**src/rtl/fsk_tone_detector.sv**
```systemverilog
// FSK tone detector: hysteretic rising-crossing detection, period measurement,
// mapping of the period to one of 16 tone indices, and confirmation over repeated periods.
module fsk_tone_detector #(
  parameter int SAMPLE_W = 12,
  parameter int HYST     = 64,
  parameter int P0       = 40,
  parameter int STEP     = 2,
  parameter int CONFIRM  = 3
) (
  input  logic                       clk,
  input  logic                       reset,
  input  logic                       sample_valid,
  input  logic signed [SAMPLE_W-1:0] adc_in,
  output logic [3:0]                 data_out,
  output logic                       sym_valid,
  output logic                       locked,
  output logic                       period_err
);

  localparam logic signed [SAMPLE_W-1:0] HYST_POS = SAMPLE_W'(HYST);
  localparam logic signed [SAMPLE_W-1:0] HYST_NEG = SAMPLE_W'(-HYST);
  localparam int                         HALF     = STEP / 2;
  localparam logic [2:0]                 CONF3    = 3'(CONFIRM);

  typedef enum logic {ARM, HIGH_WAIT} xstate_t;

  xstate_t    state, state_nxt;
  logic       rising;
  logic [7:0] cnt;
  logic       first;
  logic [2:0] mcnt, mcnt_bump;
  logic [3:0] cand;
  logic [8:0] period;
  logic       map_hit;
  logic [3:0] map_idx;
  logic       measure, timeout, confirm;

  always_ff @(posedge clk) begin
    if (reset) state <= ARM;
    else       state <= state_nxt;
  end

  always_comb begin
    state_nxt = state;
    rising    = 1'b0;
    if (sample_valid) begin
      case (state)
        ARM:       if (adc_in <= HYST_NEG) state_nxt = HIGH_WAIT;
        HIGH_WAIT: if (adc_in >= HYST_POS) begin
                     state_nxt = ARM;
                     rising    = 1'b1;
                   end
        default:   state_nxt = ARM;
      endcase
    end
  end

  // period = count before the crossing sample, plus one
  assign period = {1'b0, cnt} + 9'd1;

  // tone windows are contiguous and disjoint since STEP is even
  always_comb begin
    map_hit = 1'b0;
    map_idx = 4'd0;
    for (int k = 0; k < 16; k++) begin
      if (int'(period) > P0 - k*STEP - HALF && int'(period) <= P0 - k*STEP + HALF) begin
        map_hit = 1'b1;
        map_idx = 4'(k);
      end
    end
  end

  assign measure   = rising & ~first;
  assign timeout   = sample_valid & ~rising & ~first & (cnt == 8'hFF);
  assign mcnt_bump = (map_idx != cand) ? 3'd1 :
                     (mcnt < CONF3)    ? mcnt + 3'd1 : mcnt;
  assign confirm   = measure & map_hit & (mcnt_bump == CONF3);

  always_ff @(posedge clk) begin
    if (reset) begin
      cnt        <= 8'd0;
      first      <= 1'b1;
      mcnt       <= 3'd0;
      cand       <= 4'd0;
      data_out   <= 4'd0;
      sym_valid  <= 1'b0;
      locked     <= 1'b0;
      period_err <= 1'b0;
    end else begin
      sym_valid  <= 1'b0;
      period_err <= 1'b0;
      if (sample_valid) begin
        if (rising)              cnt <= 8'd1;
        else if (cnt != 8'hFF)   cnt <= cnt + 8'd1;
        if (rising)              first <= 1'b0;
        if (measure) begin
          if (!map_hit) begin
            period_err <= 1'b1;
            mcnt       <= 3'd0;
          end else begin
            cand <= map_idx;
            mcnt <= mcnt_bump;
            if (confirm && (!locked || map_idx != data_out)) begin
              data_out  <= map_idx;
              sym_valid <= 1'b1;
              locked    <= 1'b1;
            end
          end
        end
        // no measurement in flight after a timeout, so it fires only once
        if (timeout) begin
          period_err <= 1'b1;
          locked     <= 1'b0;
          mcnt       <= 3'd0;
          first      <= 1'b1;
        end
      end
    end
  end

endmodule

```
**config.mk**
```make
export PLATFORM = ihp-sg13g2
export DESIGN_NAME = fsk_tone_detector
export DESIGN_NICKNAME = d
export VERILOG_FILES = /design/src/rtl/fsk_tone_detector.sv
export SDC_FILE = /design/constraint.sdc
export NUM_CORES = 1
export LEC_CHECK = 0
export BUFFER_PORTS_ARGS = -buffer_cell sg13g2_buf_4
export CAP_MARGIN = 20
export CORE_MARGIN = 20
export CORE_UTILIZATION = 55
export CTS_CLUSTER_DIAMETER = 100
export DETAILED_ROUTE_END_ITERATION = 10
export PLACE_DENSITY = 0.77
export SYNTH_ARGS = -nofsm -noshare
export SYNTH_HDL_FRONTEND = slang
export SYNTH_SLANG_ARGS = --single-unit
```
**constraint.sdc**
```tcl
create_clock -name clk -period 1.98 [get_ports clk]
set_input_delay 0.396 -clock clk [delete_from_list [all_inputs] [get_ports clk]]
set_output_delay 0.396 -clock clk [all_outputs]
set_load 0.01 [all_outputs]
```
==> results of run 1 <==
==> area by class of cell <==
cell class | count | area (µm²)
Clock buffer | 5 | 72.6
Tie cell | 24 | 174
Timing Repair Buffer | 35 | 408
Fill cell | 244 | 1530
Inverter | 10 | 54.4
Multi-Input combinational cell | 153 | 1550
Sequential cell | 24 | 1180
==> logic make-up (layout without fill, tap and decap cells) <==
| group | Yosys count | in the layout | synth area share, % |
|---|---|---|---|
| compound gates | 46 | 46 | 15.1 |
| xor+xnor | 8 | 8 | 3.94 |
| buf+inv | 22 | 50 | 7.45 |
| flops | 24 | 24 | 39.9 |
| mux | 5 | 5 | 3.08 |
| other cells | 1 | 24 | 0.246 |
| simple gates | 94 | 94 | 30.3 |
==> flip-flops by register name, indices dropped and copies added, names as in the netlist <==
signal / flops
period_err: 1
cand: 4
sym_valid: 1
cnt: 8
first: 1
state: 1
mcnt: 3
data_out: 4
locked: 1
==> cell usage in the layout, fill, tap and decap left out, types with 7 or more instances in the layout <==
| cell | synthesis | routed |
|---|---|---|
| o21ai_1 | 19 | 19 |
| nand4_1 | 7 | 7 |
| nand2_1 | 10 | 10 |
| a21oi_1 | 19 | 19 |
| buf_4 | 1 | 26 |
| tiehi | 1 | 24 |
| nor3_1 | 12 | 12 |
| dfrbpq_1 | 24 | 24 |
| inv_1 | 10 | 10 |
| buf_1 | 4 | 13 |
| nor2_1 | 20 | 20 |
==> layer usage <==
layer / GRT usage (%) / up-vias / share of wire [%] / wire (µm)
Metal1: - / 803 / - / -
Metal2: 17.6 / 690 / 57 / 3020
Metal3: 8.04 / 43 / 38 / 2010
Metal4: 0 / 0 / 4.8 / 254
Metal5: 0 / - / 0 / 0
==> metrics by stage <==
stage / std cells / utilization, % / total power [mW]
final: 251 / 69.1 / 0.919
after global routing: 251 / 69.1 / 0.953
after CTS: 251 / 69.1 / 0.925
after detailed placement: 246 / 67.7 / 0.729
after global placement: 246 / 67.7 / 0.726
after floorplan: 223 / - / 0.709
==> tightest hold or removal path: stages, from the launching register on <==
cell and delay [ns]:
dfrbpq_1 0.18, a21oi_1 0.04, nor2b_1 0.04
==> power breakdown <==
| group | switching [mW] | internal, mW | total [mW] |
|---|---|---|---|
| registers | 0.00327 | 0.657 | 0.660 |
| logic | 0.0330 | 0.0283 | 0.0614 |
| clock network | 0.105 | 0.0932 | 0.198 |
==> final timing paths <==
check / startpoint / end
max: cnt[0] / data_out[3]
min: mcnt[1] / mcnt[1]
max reg2reg: cnt[0] / data_out[3]
min reg2reg: mcnt[1] / mcnt[1]
==> results.cfg, run 1 <==
[routing]
viasPerCell = 6.12
wl_per_cell_um = 21.1
postRouteAntennaNets = 0
wirelength_um = 5280
vias = 1536
drt_pass1_iterations = 4
drc = 0
drt-initial-drc-count = 114

[worst_setup_path]
cp.depth = 8
critical-path-top-delay-family = simple AND/OR/NAND/NOR gates
crit_chain = or3_2 -> a21oi_1 -> mux2_1 -> nor4_1 -> nand4_1 -> buf_1 -> or2_2 -> a21oi_2
cp-start-kind = flop
cp.required_ns = 2.06
worstPathArrival_ns = 1.74
end_kind = flop
path_buf_inv = 1
slowest_delay_ns = 0.23
slowest_stage = dfrbpq_1
reg2reg_depth = 8
reg2reg_slack_ns = 0.31
path_class = reg2reg
critPathMaxFanout = 8

[placed_design]
place_hpwl_um = 4290
preCtsSetupSlack_ns = 0.292
gp_congestion = 0.464
place_area_um2 = 3360
place.port_buffers = 21

[sta]
period_minus_slack_ns = 1.67
hold_viol_final = 0
setup-violations-final = 0
relSlewSlack_pct = 88.9
setup_ws_ns = 0.312
max_freq_mhz = 600
rsz0062_at_grt = no
tns_ns = 0
drv_slew = 0
finalCritPeriodShare_pct = 84.2
drv_fanout = 0
skew_ns = 0.00717
whs_ns = 0.296
tightest_slew_ns = 0.278

[clock_network]
clockRootBuffer = buf_4
cts.sinks = 24
postCtsSetupRepairBufs = 0
cts_resized = 0
clkLatencyLatePin_ns = 0.20
clk_pin_slew_ns = 0.05
numCtsBuffers = 5
htree_num_levels = 2
cts_tree = done
clockBufferDepth = 2
hold_buffers = 0

[power]
total_leakage_power_nw = 114
power_density_nw_per_um2 = 268
vdd_drop_max_uv = 2250

[final_layout]
num_antenna_cells = 0
synthToLayoutAreaGrowth_pct = 16.4
nets = 268
design_area_um2 = 3430
layout-drive-gt1-share_pct = 13.1

[floorplan]
die_w_um = 113
core_area_um2 = 4960
dieHeight_um = 113
io_pins = 22
die-area_um2 = 12800
fp-row-count = 18
tapCellCount = 0
start_util_pct = 59.4

[outcome]
outcome = finished, final reports clean

[logic_synthesis]
avgSynthCellArea_um2 = 14.7
synth.top_cell.area_share_pct = 39.9
yosys_warnings = 1
ys_ff_latch = 24
synth_flop_cell = dfrbpq_1
netlist_instances = 200
synth_largest_area_cell = dfrbpq_1
synth_area_um2 = 2950
synth_commonest_cells = 24 x dfrbpq_1, 20 x nor2_1, 19 x a21oi_1, 19 x o21ai_1, 12 x nor3_1
seq_area_frac_synth_pct = 39.9
netlist_top_cells_area = dfrbpq_1 40%, a21oi_1 5.8%, o21ai_1 5.8%, nor2_1 4.9%, nor3_1 3.7%
yosys.cell_count.top_type = dfrbpq_1
ys_types = 35

[run]
cap_violations = 0

[global_routing]
grt_pass1_wl_um = 8650
grt_pass1_vias = 1451
grt_overflow = 0
track_usage_pct = 6.09
grt_antenna_before_repair = 0
grt_max_degree = 9

[hold_path]
hold_class = reg2reg
hold_depth = 2
No activity file was read; power rests on OpenSTA's default activity.
==> run 2, diff against run 1 <==
Settings changed: CORE_UTILIZATION 55 to 53, PLACE_DENSITY 0.77 to 0.78.
Clock period 1.98 ns to 1.5 ns, I/O delays scaled along.
==> results.cfg, run 2 (same netlist as run 1, synthesis figures left out) <==
[outcome]
outcome = finished, final reports clean

[sta]
tightest_slew_ns = 0.185
period_minus_slack_ns = 1.46
setup_ws_ns = 0.0419
rsz0062_at_grt = yes
setup-violations-final = 0
drv_fanout = 0
drv_slew = 0
finalCritPeriodShare_pct = 97.2
relSlewSlack_pct = 92.6
max_freq_mhz = 686
skew_ns = 0.00188
hold_viol_final = 0
tns_ns = 0

[floorplan]
dieHeight_um = 115
start_util_pct = 55.2
core_area_um2 = 5340
die_w_um = 115
fp-row-count = 19
io_pins = 22
tapCellCount = 0
die-area_um2 = 13100

[power]
power_density_nw_per_um2 = 330
p_switching_uw = 180
internal_power_mw = 1.05
vdd_drop_max_uv = 3660
pwr-share-clk_pct = 20.5
switching_share_pct = 14.7
p_comb_share_pct = 8.5
pwr-share-seq_pct = 71.0
total_leakage_power_nw = 117

[final_layout]
nets = 291
final_cells = 274
design_area_um2 = 3720
final_util_pct = 69.6
layout-drive-gt1-share_pct = 19.0
synthToLayoutAreaGrowth_pct = 26.2
reg_top3 = cnt x8, cand x4, data_out x4
largest_reg_flops = 8
top_register = cnt
regArea_um2 = 1180
final_cell_mix = 28 x buf_4, 28 x buf_1, 24 x tiehi, 20 x nor2_1
num_antenna_cells = 0
n_fill_cell = 293
multi_input_area_um2 = 1590

[routing]
drt_pass1_iterations = 4
wl_per_cell_um = 18.8
viasPerCell = 5.63
drc = 0
drt-initial-drc-count = 82
postRouteAntennaNets = 0
vias = 1542
wirelength_um = 5160

[hold_path]
hold_class = in2reg
worstHoldStart = reset

[clock_network]
clockBufferDepth = 2
clk_pin_slew_ns = 0.04
cts_tree = done
cts.sinks = 24
hold_buffers = 0
numCtsBuffers = 5
htree_num_levels = 2
clkLatencyLatePin_ns = 0.19
clockRootBuffer = buf_4

[worst_setup_path]
cp.required_ns = 1.55
cp-startpoint = cnt[0]
rr_startpoint = cnt[0]
worstPathArrival_ns = 1.51
critPathMaxFanout = 6
cp-start-kind = flop
path_class = reg2reg
end_kind = flop
reg2reg_slack_ns = 0.04

[global_routing]
track_usage_pct = 5.76
grt_pass1_vias = 1480
grt_antenna_before_repair = 0
grt_pass1_wl_um = 8370
grt_overflow = 0
grt_max_degree = 9

[placed_design]
place.port_buffers = 21
place_area_um2 = 3500
preCtsSetupSlack_ns = -0.0130
place_hpwl_um = 4220
gp_congestion = 0.464
dp_cells = 265

[run]
cap_violations = 0
## run 2: area by class of cell
type                    count  share of cell area, %
inverters                  10                   1.46
clock buffers               5                   1.95
tie cells                  24                   4.68
multi-input cells         153                   42.7
flip-flops and latches     24                   31.9
repair buffers             58                   17.3
## run 2: path summary, 6_finish.rpt
| kind | end | cells past startpoint |
|---|---|---|
| hold / removal | data_out[3] | 2 |
| hold reg to reg | mcnt[1] | 2 |
| setup / recovery | sym_valid | 9 |
| setup reg to reg | sym_valid | 9 |
## run 2: per-layer routing
metal   wire (µm)  GRT usage, %  share of wire (%)  up-vias
Metal4         99             0                1.9        0
Metal5          0             0                  0        -
Metal1          -             -                  -      849
Metal3       1910          7.89                 37       30
Metal2       3150          16.2                 61      663
## run 2: critical path, cell delays in order, from the launching register on
cell and delay, ns:
dfrbpq_2 0.19, or3_2 0.22, buf_8 0.10, nor3_2 0.06
o21ai_1 0.11, xor2_1 0.14, nand4_1 0.17, buf_2 0.14
buf_1 0.07, nor4_1 0.11
## run 2: repair_timing
item / CTS / global route
setup endpoints to repair: 2 / 13
setup buffers: 1 / 4
pin swaps: 0 / 17
gates resized for setup: 1 / 22
## run 2: power by group through the flow
stage	clock network (mW)	registers, mW	logic [mW]
floorplan	0	0.881	0.0545
global placement	0	0.880	0.0849
detailed placement	0	0.880	0.0859
CTS	0.262	0.869	0.0860
global route	0.286	0.870	0.114
finish	0.252	0.871	0.104
## run 2: metrics by stage
step,hold WS [ns],power [mW]
final,0.253,1.23
after global routing,0.242,1.27
after CTS,0.251,1.22
after detailed placement,0.281,0.966
after global placement,0.274,0.965
after floorplan,0.262,0.936
==> run 3, diff against run 2 <==
Settings changed: CORE_UTILIZATION 53 to 50, PLACE_DENSITY 0.78 to 0.74.
==> results.cfg, run 3 (same netlist as run 1, synthesis figures left out) <==
[outcome]
outcome = finished, final reports clean

[global_routing]
grt_pass1_vias = 1535
grt_overflow = 0
grt_pass1_wl_um = 8590
track_usage_pct = 5.48
grt_max_degree = 9
grt_antenna_before_repair = 0

[sta]
whs_ns = 0.251
skew_ns = 0.00498
relSlewSlack_pct = 91.8
period_minus_slack_ns = 1.45
rsz0062_at_grt = yes
drv_slew = 0
drv_fanout = 0
tightest_slew_ns = 0.206
setup-violations-final = 0
tns_ns = 0
hold_viol_final = 0
max_freq_mhz = 691
setup_ws_ns = 0.0519
finalCritPeriodShare_pct = 96.5

[final_layout]
num_antenna_cells = 0
final_common_cell = buf_4
design_area_um2 = 3700
final_util_pct = 67.6
top_register = cnt
largest_reg_flops = 8
nets = 291
reg_top3 = cnt x8, cand x4, data_out x4
layout-drive-gt1-share_pct = 19.7
synthToLayoutAreaGrowth_pct = 25.6
final_cells = 274
final_cell_mix = 30 x buf_4, 28 x buf_1, 24 x tiehi, 20 x dfrbpq_1
n_fill_cell = 292

[worst_setup_path]
end_kind = flop
reg2reg_slack_ns = 0.05
reg2reg_depth = 8
crit_end = data_out[3]
cp.required_ns = 1.58
rr_startpoint = cnt[0]
cp-startpoint = cnt[0]
path_class = reg2reg
worstReg2RegEnd = data_out[3]
cp-start-kind = flop
worstPathArrival_ns = 1.52
critPathMaxFanout = 5

[floorplan]
start_util_pct = 53.8
die_w_um = 117
core_area_um2 = 5480
tapCellCount = 0
io_pins = 22
die-area_um2 = 13600
dieHeight_um = 117
fp-row-count = 19

[clock_network]
clockBufferDepth = 2
clockRootBuffer = buf_4
clk_pin_slew_ns = 0.05
htree_num_levels = 2
clkLatencyLatePin_ns = 0.19
numCtsBuffers = 5
cts.sinks = 24
cts_tree = done

[power]
power_mw = 1.23
power_density_nw_per_um2 = 332
total_leakage_power_nw = 129
vdd_drop_max_uv = 4160

[routing]
viasPerCell = 5.60
drt_pass1_iterations = 4
drc = 0
vias = 1535
drt-initial-drc-count = 84
wl_per_cell_um = 19.7
postRouteAntennaNets = 0
wirelength_um = 5400

[placed_design]
preCtsSetupSlack_ns = 0.0312
place_hpwl_um = 4200
gp_congestion = 0.463
place_area_um2 = 3490
place.port_buffers = 21
dp_cells = 263

[hold_path]
hold_depth = 2
hold_class = in2reg

[run]
cap_violations = 0
[run 3: critical path, stage by stage, from the launching register on]
cell,delay (ns)
dfrbpq_1,0.19
or3_2,0.22
a21oi_2,0.10
mux2_1,0.19
nor4_2,0.13
nand4_1,0.17
buf_2,0.14
or2_2,0.14
a21oi_2,0.05
[run 3: worst min path at each step]
stage	startpoint	end	slack (ns)
6_report	reset	data_out[3]	0.25
5_1_grt	reset	data_out[3]	0.23
4_1_cts	reset	data_out[3]	0.24
3_3_place_gp	mcnt[1]	mcnt[1]	0.27
3_5_place_dp	mcnt[1]	mcnt[1]	0.28
2_1_floorplan	mcnt[1]	mcnt[1]	0.26
[run 3: layout make-up]
type,count,area (µm²),area share [%]
multi-input combinational,153,1590,43.0
sequential,24,1180,31.9
tie,24,174,4.70
inverter,10,54.4,1.47
timing repair buffer,58,626,16.9
clock buffer,5,72.6,1.96
[run 3: metal layers]
metal,wire length (µm),global-route usage [%]
Metal2,3260,15.2
Metal4,141,0
Metal5,0,0
Metal3,2000,7.71
[run 3: power breakdown]
part	switching [mW]	internal (mW)	total (mW)
clock network	0.136	0.123	0.259
logic	0.0495	0.0517	0.101
registers	0.00220	0.868	0.870
[run 3: repair_timing]
action / CTS / global route
resized for setup: 0 / 24
setup endpoints to repair: 0 / 16
setup buffers: 0 / 6
hold buffers: 0 / 0
